### src/rtl/fetch_queue_pkg.sv
// Shared RV32I fetch definitions: datapath width, pc step, canonical nop and
// the {pc, instr} entry carried from fetch to decode.
package fetch_queue_pkg;

    localparam int unsigned XLEN    = 32;
    localparam int unsigned PC_STEP = 4;

    // addi x0,x0,0
    localparam logic [XLEN-1:0] NOP_INSTR = 32'h0000_0013;

    typedef struct packed {
        logic [XLEN-1:0] pc;
        logic [XLEN-1:0] instr;
    } fetch_entry_t;

endpackage

### src/rtl/fetch_queue_if.sv
// Fetch-to-decode handshake bundle.
//   In_Valid/In_Pc/In_Instr/In_Ready : push side, from the PC / instruction memory
//   Out_Valid/Out_Pc/Out_Pc4/Out_Instr/Out_Ready : pop side, to decode
// slave  : the queue's view
// master : the surrounding pipeline's view (fetch drives In_*, decode drives Out_Ready)
interface fetch_queue_if;
    import fetch_queue_pkg::*;

    logic            In_Valid;
    logic [XLEN-1:0] In_Pc;
    logic [XLEN-1:0] In_Instr;
    logic            In_Ready;

    logic            Out_Valid;
    logic [XLEN-1:0] Out_Pc;
    logic [XLEN-1:0] Out_Pc4;
    logic [XLEN-1:0] Out_Instr;
    logic            Out_Ready;

    modport slave (
        input  In_Valid, In_Pc, In_Instr, Out_Ready,
        output In_Ready, Out_Valid, Out_Pc, Out_Pc4, Out_Instr
    );

    modport master (
        output In_Valid, In_Pc, In_Instr, Out_Ready,
        input  In_Ready, Out_Valid, Out_Pc, Out_Pc4, Out_Instr
    );

endinterface

### src/rtl/fetch_queue_ram.sv
// DEPTH x fetch_entry_t register array: one synchronous write port, one
// asynchronous read port. Not reset; the owner masks stale contents.
//   clk     : write clock
//   wr_en   : write enable
//   wr_addr : write index
//   wr_data : entry to store
//   rd_addr : read index
//   rd_data : entry at rd_addr (combinational)
module fetch_queue_ram
    import fetch_queue_pkg::*;
#(
    parameter int unsigned DEPTH  = 4,
    parameter int unsigned ADDR_W = $clog2(DEPTH)
) (
    input  logic              clk,
    input  logic              wr_en,
    input  logic [ADDR_W-1:0] wr_addr,
    input  fetch_entry_t      wr_data,
    input  logic [ADDR_W-1:0] rd_addr,
    output fetch_entry_t      rd_data
);

    fetch_entry_t mem [DEPTH];

    // Write port
    always_ff @(posedge clk) begin
        if (wr_en) begin
            mem[wr_addr] <= wr_data;
        end
    end

    // Read port
    assign rd_data = mem[rd_addr];

endmodule

### src/rtl/fetch_queue.sv
// In-order instruction fetch queue between the PC register and decode.
// Buffers up to DEPTH {pc, instr} pairs, presents the oldest to decode,
// back-pressures the PC through In_Ready and drops everything on Flush.
//   Clk   : clock, rising edge
//   Reset : asynchronous, active-high
//   Flush : redirect; clears the queue and ignores same-cycle push/pop
//   bus   : fetch_queue_if.slave handshake (In_* push side, Out_* pop side)
//   Count : number of valid entries
module fetch_queue #(
    parameter int unsigned DEPTH     = 4,
    parameter logic [31:0] NOP_INSTR = fetch_queue_pkg::NOP_INSTR
) (
    input  logic                     Clk,
    input  logic                     Reset,
    input  logic                     Flush,
    fetch_queue_if.slave             bus,
    output logic [$clog2(DEPTH):0]   Count
);
    import fetch_queue_pkg::*;

    localparam int unsigned IDX_W = $clog2(DEPTH);
    localparam int unsigned PTR_W = IDX_W + 1;

    // MSB of each pointer is the wrap bit
    logic [PTR_W-1:0] wr_ptr;
    logic [PTR_W-1:0] rd_ptr;

    logic         empty;
    logic         full;
    logic         push;
    logic         pop;
    fetch_entry_t wr_entry;
    fetch_entry_t rd_entry;

    // Queue status from the pointer pair only
    assign empty = (wr_ptr == rd_ptr);
    assign full  = (wr_ptr[IDX_W-1:0] == rd_ptr[IDX_W-1:0]) &&
                   (wr_ptr[PTR_W-1] != rd_ptr[PTR_W-1]);

    // In_Ready is state-only, so a pop while full cannot admit a push in the same cycle
    assign push = bus.In_Valid && !full && !Flush;
    assign pop  = !empty && bus.Out_Ready && !Flush;

    // Pointer update; Flush outranks push and pop
    always_ff @(posedge Clk or posedge Reset) begin
        if (Reset) begin
            wr_ptr <= '0;
            rd_ptr <= '0;
        end else if (Flush) begin
            wr_ptr <= '0;
            rd_ptr <= '0;
        end else begin
            if (push) begin
                wr_ptr <= wr_ptr + PTR_W'(1);
            end
            if (pop) begin
                rd_ptr <= rd_ptr + PTR_W'(1);
            end
        end
    end

    assign wr_entry.pc    = bus.In_Pc;
    assign wr_entry.instr = bus.In_Instr;

    // Entry storage
    fetch_queue_ram #(
        .DEPTH  (DEPTH),
        .ADDR_W (IDX_W)
    ) u_ram (
        .clk     (Clk),
        .wr_en   (push),
        .wr_addr (wr_ptr[IDX_W-1:0]),
        .wr_data (wr_entry),
        .rd_addr (rd_ptr[IDX_W-1:0]),
        .rd_data (rd_entry)
    );

    // Handshake outputs; unwritten storage is hidden while empty
    assign bus.In_Ready  = !full;
    assign bus.Out_Valid = !empty;
    assign bus.Out_Pc    = empty ? '0 : rd_entry.pc;
    assign bus.Out_Instr = empty ? NOP_INSTR : rd_entry.instr;
    assign bus.Out_Pc4   = bus.Out_Pc + XLEN'(PC_STEP);

    // Modular difference gives occupancy across wrap
    assign Count = wr_ptr - rd_ptr;

endmodule

### src/flat_wrapper.sv
// flat-port wrapper written by rule: the top's interface ports become plain ports
module fetch_queue_flat import fetch_queue_pkg::*;
#(
    parameter int unsigned DEPTH     = 4,
    parameter logic [31:0] NOP_INSTR = fetch_queue_pkg::NOP_INSTR
)
  (Clk, Reset, Flush, Count, bus_In_Valid, bus_In_Pc, bus_In_Instr, bus_Out_Ready, bus_In_Ready, bus_Out_Valid, bus_Out_Pc, bus_Out_Pc4, bus_Out_Instr);
  fetch_queue_if bus_i ();
  input  logic Clk;
  input  logic Reset;
  input  logic Flush;
  output logic [$clog2(DEPTH):0] Count;
  input wire logic [$bits(bus_i.In_Valid)-1:0] bus_In_Valid;
  input wire logic [$bits(bus_i.In_Pc)-1:0] bus_In_Pc;
  input wire logic [$bits(bus_i.In_Instr)-1:0] bus_In_Instr;
  input wire logic [$bits(bus_i.Out_Ready)-1:0] bus_Out_Ready;
  output wire logic [$bits(bus_i.In_Ready)-1:0] bus_In_Ready;
  output wire logic [$bits(bus_i.Out_Valid)-1:0] bus_Out_Valid;
  output wire logic [$bits(bus_i.Out_Pc)-1:0] bus_Out_Pc;
  output wire logic [$bits(bus_i.Out_Pc4)-1:0] bus_Out_Pc4;
  output wire logic [$bits(bus_i.Out_Instr)-1:0] bus_Out_Instr;
  assign bus_i.In_Valid = bus_In_Valid;
  assign bus_i.In_Pc = bus_In_Pc;
  assign bus_i.In_Instr = bus_In_Instr;
  assign bus_i.Out_Ready = bus_Out_Ready;
  assign bus_In_Ready = bus_i.In_Ready;
  assign bus_Out_Valid = bus_i.Out_Valid;
  assign bus_Out_Pc = bus_i.Out_Pc;
  assign bus_Out_Pc4 = bus_i.Out_Pc4;
  assign bus_Out_Instr = bus_i.Out_Instr;
  fetch_queue #(.DEPTH(DEPTH), .NOP_INSTR(NOP_INSTR)) u_core (.Clk(Clk), .Reset(Reset), .Flush(Flush), .bus(bus_i), .Count(Count));
endmodule
### config.mk
export PLATFORM = asap7
export DESIGN_NAME = fetch_queue_flat
export DESIGN_NICKNAME = d
export VERILOG_FILES = /design/src/rtl/fetch_queue_pkg.sv /design/src/rtl/fetch_queue_if.sv /design/src/rtl/fetch_queue_ram.sv /design/src/rtl/fetch_queue.sv /design/src/flat_wrapper.sv
export SDC_FILE = /design/constraint.sdc
export NUM_CORES = 1
export LEC_CHECK = 0
export CORE_MARGIN = 2
export CORE_UTILIZATION = 50
export CORNER = BC
export DETAILED_ROUTE_END_ITERATION = 8
export DONT_BUFFER_PORTS = 1
export GPL_TIMING_DRIVEN = 1
export PLACE_DENSITY = 0.66
export SYNTH_ARGS = -nofsm -noshare
export SYNTH_HDL_FRONTEND = slang
export SYNTH_HIERARCHICAL = 1
export SYNTH_MINIMUM_KEEP_SIZE = 0
export SYNTH_SLANG_ARGS = --single-unit
### constraint.sdc
# times in ps, capacitances in fF
create_clock -name Clk -period 884 [get_ports Clk]
set_clock_uncertainty 15 [all_clocks]
set_input_delay 44.2 -clock Clk [delete_from_list [all_inputs] [get_ports Clk]]
set_output_delay 44.2 -clock Clk [all_outputs]
set_load 3 [all_outputs]
==> summary.md, run 1 <==
| Metric | Value |
|---|---|
| Outcome | `complete, no violations` |
| Worst-Skew Late Latency | `76 ps` |
| Crit start category | `register` |
| Leakage | `140 nW` |
| Clock buffer count from CTS | `31` |
| #FFs+latches synth | `about 260` |
| Pins over their slew limit | `0` |
| Crit Path Class | `reg2out` |
| Largest net degree at the start of global routing | `~120` |
| GRT Residual Overflow | `0` |
| Htree depth | `1` |
| Critical path endpoint category | `primary output` |
| Sw Ratio | `around a third` |
| Avg Vias per Cell | `about 7.5` |
| Final std cells w/o fill | `1993` |
| Fin crit share | `between 60% and 70%` |
| Area after DPL | `193 um2` |
| M4 wire len | `418 um` |
| Die W | `about 24 um` |
| HP Class | `in2reg` |
| Syn Std Cell Area | `a little over 200 um2` |
| Hold slack | `5.09 ps` |
| Setup Buffers After CTS | `0` |
| Post-Layout Inst Area | `about 220 um2` |
| Total GRT Usage | `9.51%` |
| Setup Viol. Count Final | `0` |
| CTS Sinks | `262` |
| Synth warn | `34` |
| DIE AREA | `between 500 and 600 um2` |
| Setup TNS | `0 ps` |
| Max transition margin | `roughly 16%` |
| Int Power | `1.39 mW` |
| Port bufs | `0` |
| Asr flop ratio synth | `2.29%` |
| Multi-input logic area | `between 100 and 150 um2` |
| Critical path, cell by cell | `INVx3 -> BUFx6f -> NAND2x1 -> OA21x2 -> AO21x2 -> AND4x1 -> OA31x2 -> AND5x1 -> AND4x1 -> XOR2x2` |
| Die Y | `24.1 um` |
| Drt first pass iters | `4` |
| Part of the power in combinational logic | `approximately 43%` |
| CP dominant cell by count | `AND4x1` |
| Syn-to-layout area delta | `10.1%` |
| Reported net switching power | `between 0.6 and 0.7 mW` |
| Worst path arrival time | `494 ps` |
| Worst-path clk slew | `12 ps` |
| Final WL | `4770 um` |
| Reg power frac | `between 30 and 40%` |
| Initial Utilization | `about half` |
| Post_cts resized | `0` |
| Cells after Synth | `1629` |
| Worst slew pin tran | `between 200 and 300 ps` |
| VDD IR max | `2530 uV` |
| WL M3 | `~2300 um` |
| WL M2 | `1880 um` |
| DRC errors left | `0` |
| Seq/Total Area, Yosys | `a little under two fifths` |
| Pwr dens | `between 9000 and 10000 nW/um2` |
| # rows | `73` |
| Minimum clock period | `553 ps` |
| TritonCTS clock tree | `built` |
| Routability cong. | `between 0.5 and 0.6` |
| Crit-path max FO | `81` |
| N_diodes | `0` |
| Endpoints failing hold | `0` |
| Reg area | `just under 80 um2` |
| Post-Place Cells | `approximately 1600` |
| Critical path required time | `825 ps` |
| Slowest cell delay on critical path | `63 ps` |
| Highest-delay cell along the critical path | `DFFASRHQNx1` |
| Final Net Count | `approximately 1900` |
| Vias in the first global route | `13831` |
| FMAX | `~1.8 GHz` |
| Clock network fraction of total power | `around 18%` |
| CORE AREA | `between 300 and 400 um2` |
| Detail Route Antenna Nets | `0` |
| Final core occ | `about 56%` |
| DRT iter0 DRCs | `between 300 and 400` |
| Max Root-Sink Buffers | `3` |
| Fraction of layout cells with a size suffix above 1 | `44.6%` |
| # fillers | `2158` |
| First-pass GRT wire length | `7400 um` |
| Clk root buf | `BUFx4` |
| Max Cap Viol | `0` |
| Yosys cell types | `36` |
| Most used DFF post-synth | `DFFHQNx1` |
| DPL Wire Length | `2700 um` |
| Max Used Layer | `M5` |
| IO Pins | `170` |
| Vias | `roughly 15000` |
| Avg Cell Area, Syn | `0.124 um2` |
| RSZ-0062 raised after global routing | `no` |
| DR WL/cell | `around 2.4 um` |
[critical path, delay by kind of cell, from the launching register on]
family	cells	cell delay [ps]
compound gates	3	69
flops	1	63
simple gates	4	116
buf+inv	2	92
xor+xnor	1	30
[Yosys cell counts, types with 2 or more instances]
master | instances | area share [%]
DFFHQNx1 | 256 | 37
INVx1 | 207 | 4.5
OA21x2 | 195 | 9.9
NAND2x1 | 140 | 6.1
AO21x1 | 104 | 4.5
AO21x2 | 88 | 4.5
BUFx2 | 88 | 3.2
AND4x1 | 80 | 4.1
AND2x2 | 69 | 3.0
NOR2x1 | 68 | 3.0
OR3x1 | 67 | 2.9
OA211x2 | 64 | 3.7
OR4x1 | 64 | 3.2
BUFx3 | 20 | 0.87
XOR2x2 | 20 | 1.6
AND3x1 | 17 | 0.74
BUFx12f | 13 | 1.7
BUFx4f | 12 | 0.69
BUFx6f | 11 | 0.80
XNOR2x2 | 11 | 0.88
AND5x1 | 10 | 0.58
DFFASRHQNx1 | 6 | 1.1
XOR2x1 | 4 | 0.35
AND2x4 | 2 | 0.14
OAI21x1 | 2 | 0.12
[kinds of logic after synthesis]
family | count (synthesis) | synth area share (%)
other cells | 1 | 0.0217
simple gates | 521 | 24.1
flops | 262 | 38.2
compound gates | 455 | 22.9
xor+xnor | 36 | 2.90
buf+inv | 353 | 11.8
fa+ha+maj | 1 | 0.101
[path summary, 6_finish.rpt]
path | startpoint | end | slack [ps] | cells past startpoint
max in group asynchronous | Reset | u_core/rd_ptr[0] | 824 | 7
setup reg to reg | u_core/rd_ptr[1] | u_core/u_ram/mem[2][32] | 352 | 8
min in group asynchronous | Reset | u_core/wr_ptr[1] | 13 | 7
hold reg to reg | u_core/u_ram/mem[1][23] | u_core/u_ram/mem[1][23] | 32 | 2
setup / recovery | u_core/rd_ptr[1] | bus_Out_Pc4[27] | 331 | 10
hold / removal | bus_In_Instr[21] | u_core/u_ram/mem[2][21] | 5 | 5
[routing by layer]
layer	global-route usage [%]	up-vias
M7	0	-
M6	0	0
M5	1.68	0
M4	2.39	163
M3	19.7	910
M2	22.2	8028
M1	-	5862
[per-stage QoR]
step           total power [mW]  setup slack (ps)
2_1_floorplan              1.59               498
3_3_place_gp               1.65               367
3_5_place_dp               1.65               358
4_1_cts                    2.08               346
5_1_grt                    2.14               324
6_report                   2.08               331
[placed cells by master, fill, tap and decap left out, types with 16 or more instances in the layout]
cell type / count
NOR2x1: 66
BUFx2: 310
NAND2x1: 139
AND4x1: 80
AO21x1: 104
OA211x2: 64
INVx1: 201
AND3x1: 16
OR3x1: 67
XOR2x2: 20
DFFHQNx1: 256
OA21x2: 195
BUFx8: 28
AND2x2: 69
AO21x2: 88
OR4x1: 64
[timing repair]
item,4_1_cts,5_1_grt
hold endpoints to repair,268,8
endpoints found under the setup margin,0,0
hold buffers,289,8
[power groups by stage]
stage / Combinational [mW] / Clock, mW / Sequential [mW]
finish: 0.895 / 0.371 / 0.815
global route: 0.933 / 0.388 / 0.823
CTS: 0.893 / 0.374 / 0.815
detailed placement: 0.820 / 0 / 0.829
global placement: 0.817 / 0 / 0.829
floorplan: 0.765 / 0 / 0.822
[cell type report]
type                    instances  area share [%]
inverters                     209            4.20
multi-input cells            1013            45.5
repair buffers                306            10.2
tie cells                       6           0.118
well taps                     146            1.92
clock buffers                  51            3.39
flip-flops and latches        262            34.7
[registers in the layout (all words and copies together) (netlist names)]
name,count
u_core/u_ram/mem,256
u_core/rd_ptr,3
u_core/wr_ptr,3
Note: power is estimated with default switching activity, not from simulation.
==> run 2, diff against run 1 <==
==> constraint.sdc (replaced) <==
# times in ps, capacitances in fF
create_clock -name Clk -period 540 [get_ports Clk]
set_clock_uncertainty 15 [all_clocks]
set_input_delay 27 -clock Clk [delete_from_list [all_inputs] [get_ports Clk]]
set_output_delay 27 -clock Clk [all_outputs]
set_load 3 [all_outputs]
==> run 2 against run 1 <==
Against the previous run:
- count of clock-buffer cells in the layout grew 7
- non-clock buffer count grew 126
- total power up 67%
- sequential cell count is the same
- critical path type unchanged
- critical endpoint is now bus_Out_Instr[25]
==> summary.md, run 2 (synthesis results as in run 1) <==
| Metric | Value |
|---|---|
| First-pass GRT wire length | `7610 um (+2.9%)` |
| DR WL/cell | `2.37 um (-0.97%)` |
| Crit-path max FO | `53 (-35%)` |
| Port bufs | `0 (unchanged)` |
| Minimum clock period | `roughly 500 ps` |
| Clk root buf | `BUFx4` |
| Pins over their slew limit | `0 (unchanged)` |
| DIE AREA | `579 um2 (unchanged)` |
| Critical path required time | `498 ps (-327 ps)` |
| Routability cong. | `0.549 (about the same)` |
| Drt first pass iters | `4 (unchanged)` |
| Worst-path clk slew | `11 ps (about the same)` |
| Top reg by flops | `u_core/u_ram/mem` |
| Total GRT Usage | `9.96% (+0.45 points)` |
| Largest net degree at the start of global routing | `155 (+27%)` |
| Endpoints failing hold | `0 (unchanged)` |
| WL M2 | `1960 um (+4.0%)` |
| Crit start category | `register` |
| Syn-to-layout area delta | `15.5%` |
| # fillers | `2142 (-0.74%)` |
| Final WL | `5040 um (+5.6%)` |
| Initial Utilization | `51.2% (unchanged)` |
| Detail Route Antenna Nets | `0 (unchanged)` |
| Final Net Count | `2028 (+6.8%)` |
| Clock buffer count from CTS | `34 (+9.7%)` |
| Max transition margin | `29.0% (+13 points)` |
| Vias | `15832 (+5.8%)` |
| Highest-delay cell along the critical path | `DFFASRHQNx1` |
| Fin crit share | `roughly 93%` |
| Max Root-Sink Buffers | `3 (unchanged)` |
| Setup TNS | `0 ps (unchanged)` |
| Final std cells w/o fill | `2126 (+6.7%)` |
| Setup Buffers After CTS | `0 (unchanged)` |
| IO Pins | `170 (unchanged)` |
| Pwr dens | `15000 nW/um2 (+59%)` |
| Avg Vias per Cell | `7.45 (-0.81%)` |
| CTS Sinks | `262 (unchanged)` |
| Most frequent cells in the layout | `424 x BUFx2, 256 x DFFHQNx1, 201 x INVx1` |
| HP Class | `in2reg` |
| Setup Viol. Count Final | `0 (unchanged)` |
| Final worst slack | `37.5 ps (-293 ps)` |
| Pre-CTS setup slack | `123 ps (-235 ps)` |
| Worst-Skew Late Latency | `71 ps (-4 ps)` |
| Leakage | `149 nW (+6.7%)` |
| TritonCTS clock tree | `built` |
| Htree depth | `2 (+1)` |
| Slowest cell delay on critical path | `64 ps (about the same)` |
| Fraction of layout cells with a size suffix above 1 | `48.3% (+3.7 points)` |
| Max FFs per register | `256 (unchanged)` |
| Worst path arrival time | `460 ps (-34 ps)` |
| Vias in the first global route | `14109 (+2.0%)` |
| Max Used Layer | `M5` |
| Critical path, cell by cell | `INVx3 -> BUFx6f -> BUFx6f -> BUFx3 -> NAND2x1 -> OA211x2 -> AO21x1 -> AND2x2` |
| M4 wire len | `498 um (+19%)` |
| Worst slew pin tran | `227 ps (-41.0 ps)` |
| Top flop regs | `u_core/u_ram/mem: 256 flops, u_core/rd_ptr: 3 flops, u_core/wr_ptr: 3 flops` |
| Crit Path Class | `reg2out` |
| CP dominant cell by count | `BUFx6f` |
| Die W | `24.1 um (unchanged)` |
| Most common cell after layout, fill and taps aside | `BUFx2` |
| Post-Place Cells | `1652 (+0.43%)` |
| Max Cap Viol | `0 (unchanged)` |
| FMAX | `1.99 GHz` |
| WL M3 | `2400 um (+3.5%)` |
| DPL Wire Length | `2790 um (+3.2%)` |
| DRT iter0 DRCs | `330 (-11%)` |
| Die Y | `24.1 um (unchanged)` |
| VDD IR max | `3470 uV (+37%)` |
| Outcome | `complete, no violations` |
| DRC errors left | `0 (unchanged)` |
| N_diodes | `0 (unchanged)` |
| RSZ-0062 raised after global routing | `no` |
| # rows | `73 (unchanged)` |
| Critical path endpoint category | `primary output` |
| Hold slack | `6.94 ps (+1.85 ps)` |
| CORE AREA | `394 um2 (unchanged)` |
| GRT Residual Overflow | `0 (unchanged)` |
==> run 2: path summary, 6_finish.rpt <==
path	start	end	slack [ps]	cells after the start
min in group asynchronous	Reset	u_core/rd_ptr[1]	13	8
max in group asynchronous	Reset	u_core/rd_ptr[2]	481	8
min reg2reg	u_core/u_ram/mem[1][48]	u_core/u_ram/mem[1][48]	32	2
max	u_core/rd_ptr[1]	bus_Out_Instr[25]	38	8
min	bus_In_Instr[6]	u_core/u_ram/mem[3][6]	7	6
max reg2reg	u_core/rd_ptr[1]	u_core/u_ram/mem[3][12]	139	9
==> run 2: area by class of cell <==
cell class / instances / area [um2] / area share (%)
well taps: 146 / 4.26 / 1.83
inverters: 209 / 9.32 / 4.01
multi-input cells: 1013 / 101 / 43.4
clock buffers: 58 / 8.47 / 3.64
tie cells: 6 / 0.262 / 0.113
flip-flops and latches: 262 / 76.9 / 33.1
repair buffers: 432 / 32.5 / 14.0
==> run 2: timing repair <==
item / in CTS / in global routing
endpoints found under the hold margin: 268 / 195
gates resized for setup: 0 / 0
hold buffers: 345 / 69
==> run 2: stage by stage <==
| step | instance area, um2 | util, % | power (mW) |
|---|---|---|---|
| floorplan | 202 | - | 2.60 |
| global placement | 193 | 49.1 | 2.70 |
| detailed placement | 193 | 49.1 | 2.70 |
| CTS | 227 | 57.6 | 3.47 |
| global route | 233 | 59.1 | 3.58 |
| finish | 233 | 59.1 | 3.48 |
==> run 2: power by group <==
group	leakage (nW)	total [mW]	switching (mW)	internal (mW)
Combinational	104	1.49	0.729	0.756
Sequential	38.4	1.33	0.143	1.19
Clock	7.07	0.657	0.273	0.384
Total	149	3.48	1.15	2.33
==> run 2: worst max-delay path: cells and delay by family, from the launching register on <==
kind | cells | cell delay, ps
and+or+nand+nor | 2 | 29
buffers and inverters | 4 | 196
DFF | 1 | 64
AOI/OAI and AO/OA | 2 | 46
==> run 2: layer usage <==
metal / GRT usage, % / vias up
M7: 0 / -
M6: 0 / 0
M5: 2.30 / 0
M4: 2.72 / 178
M3: 19.9 / 995
M2: 23.4 / 8534
M1: - / 6125
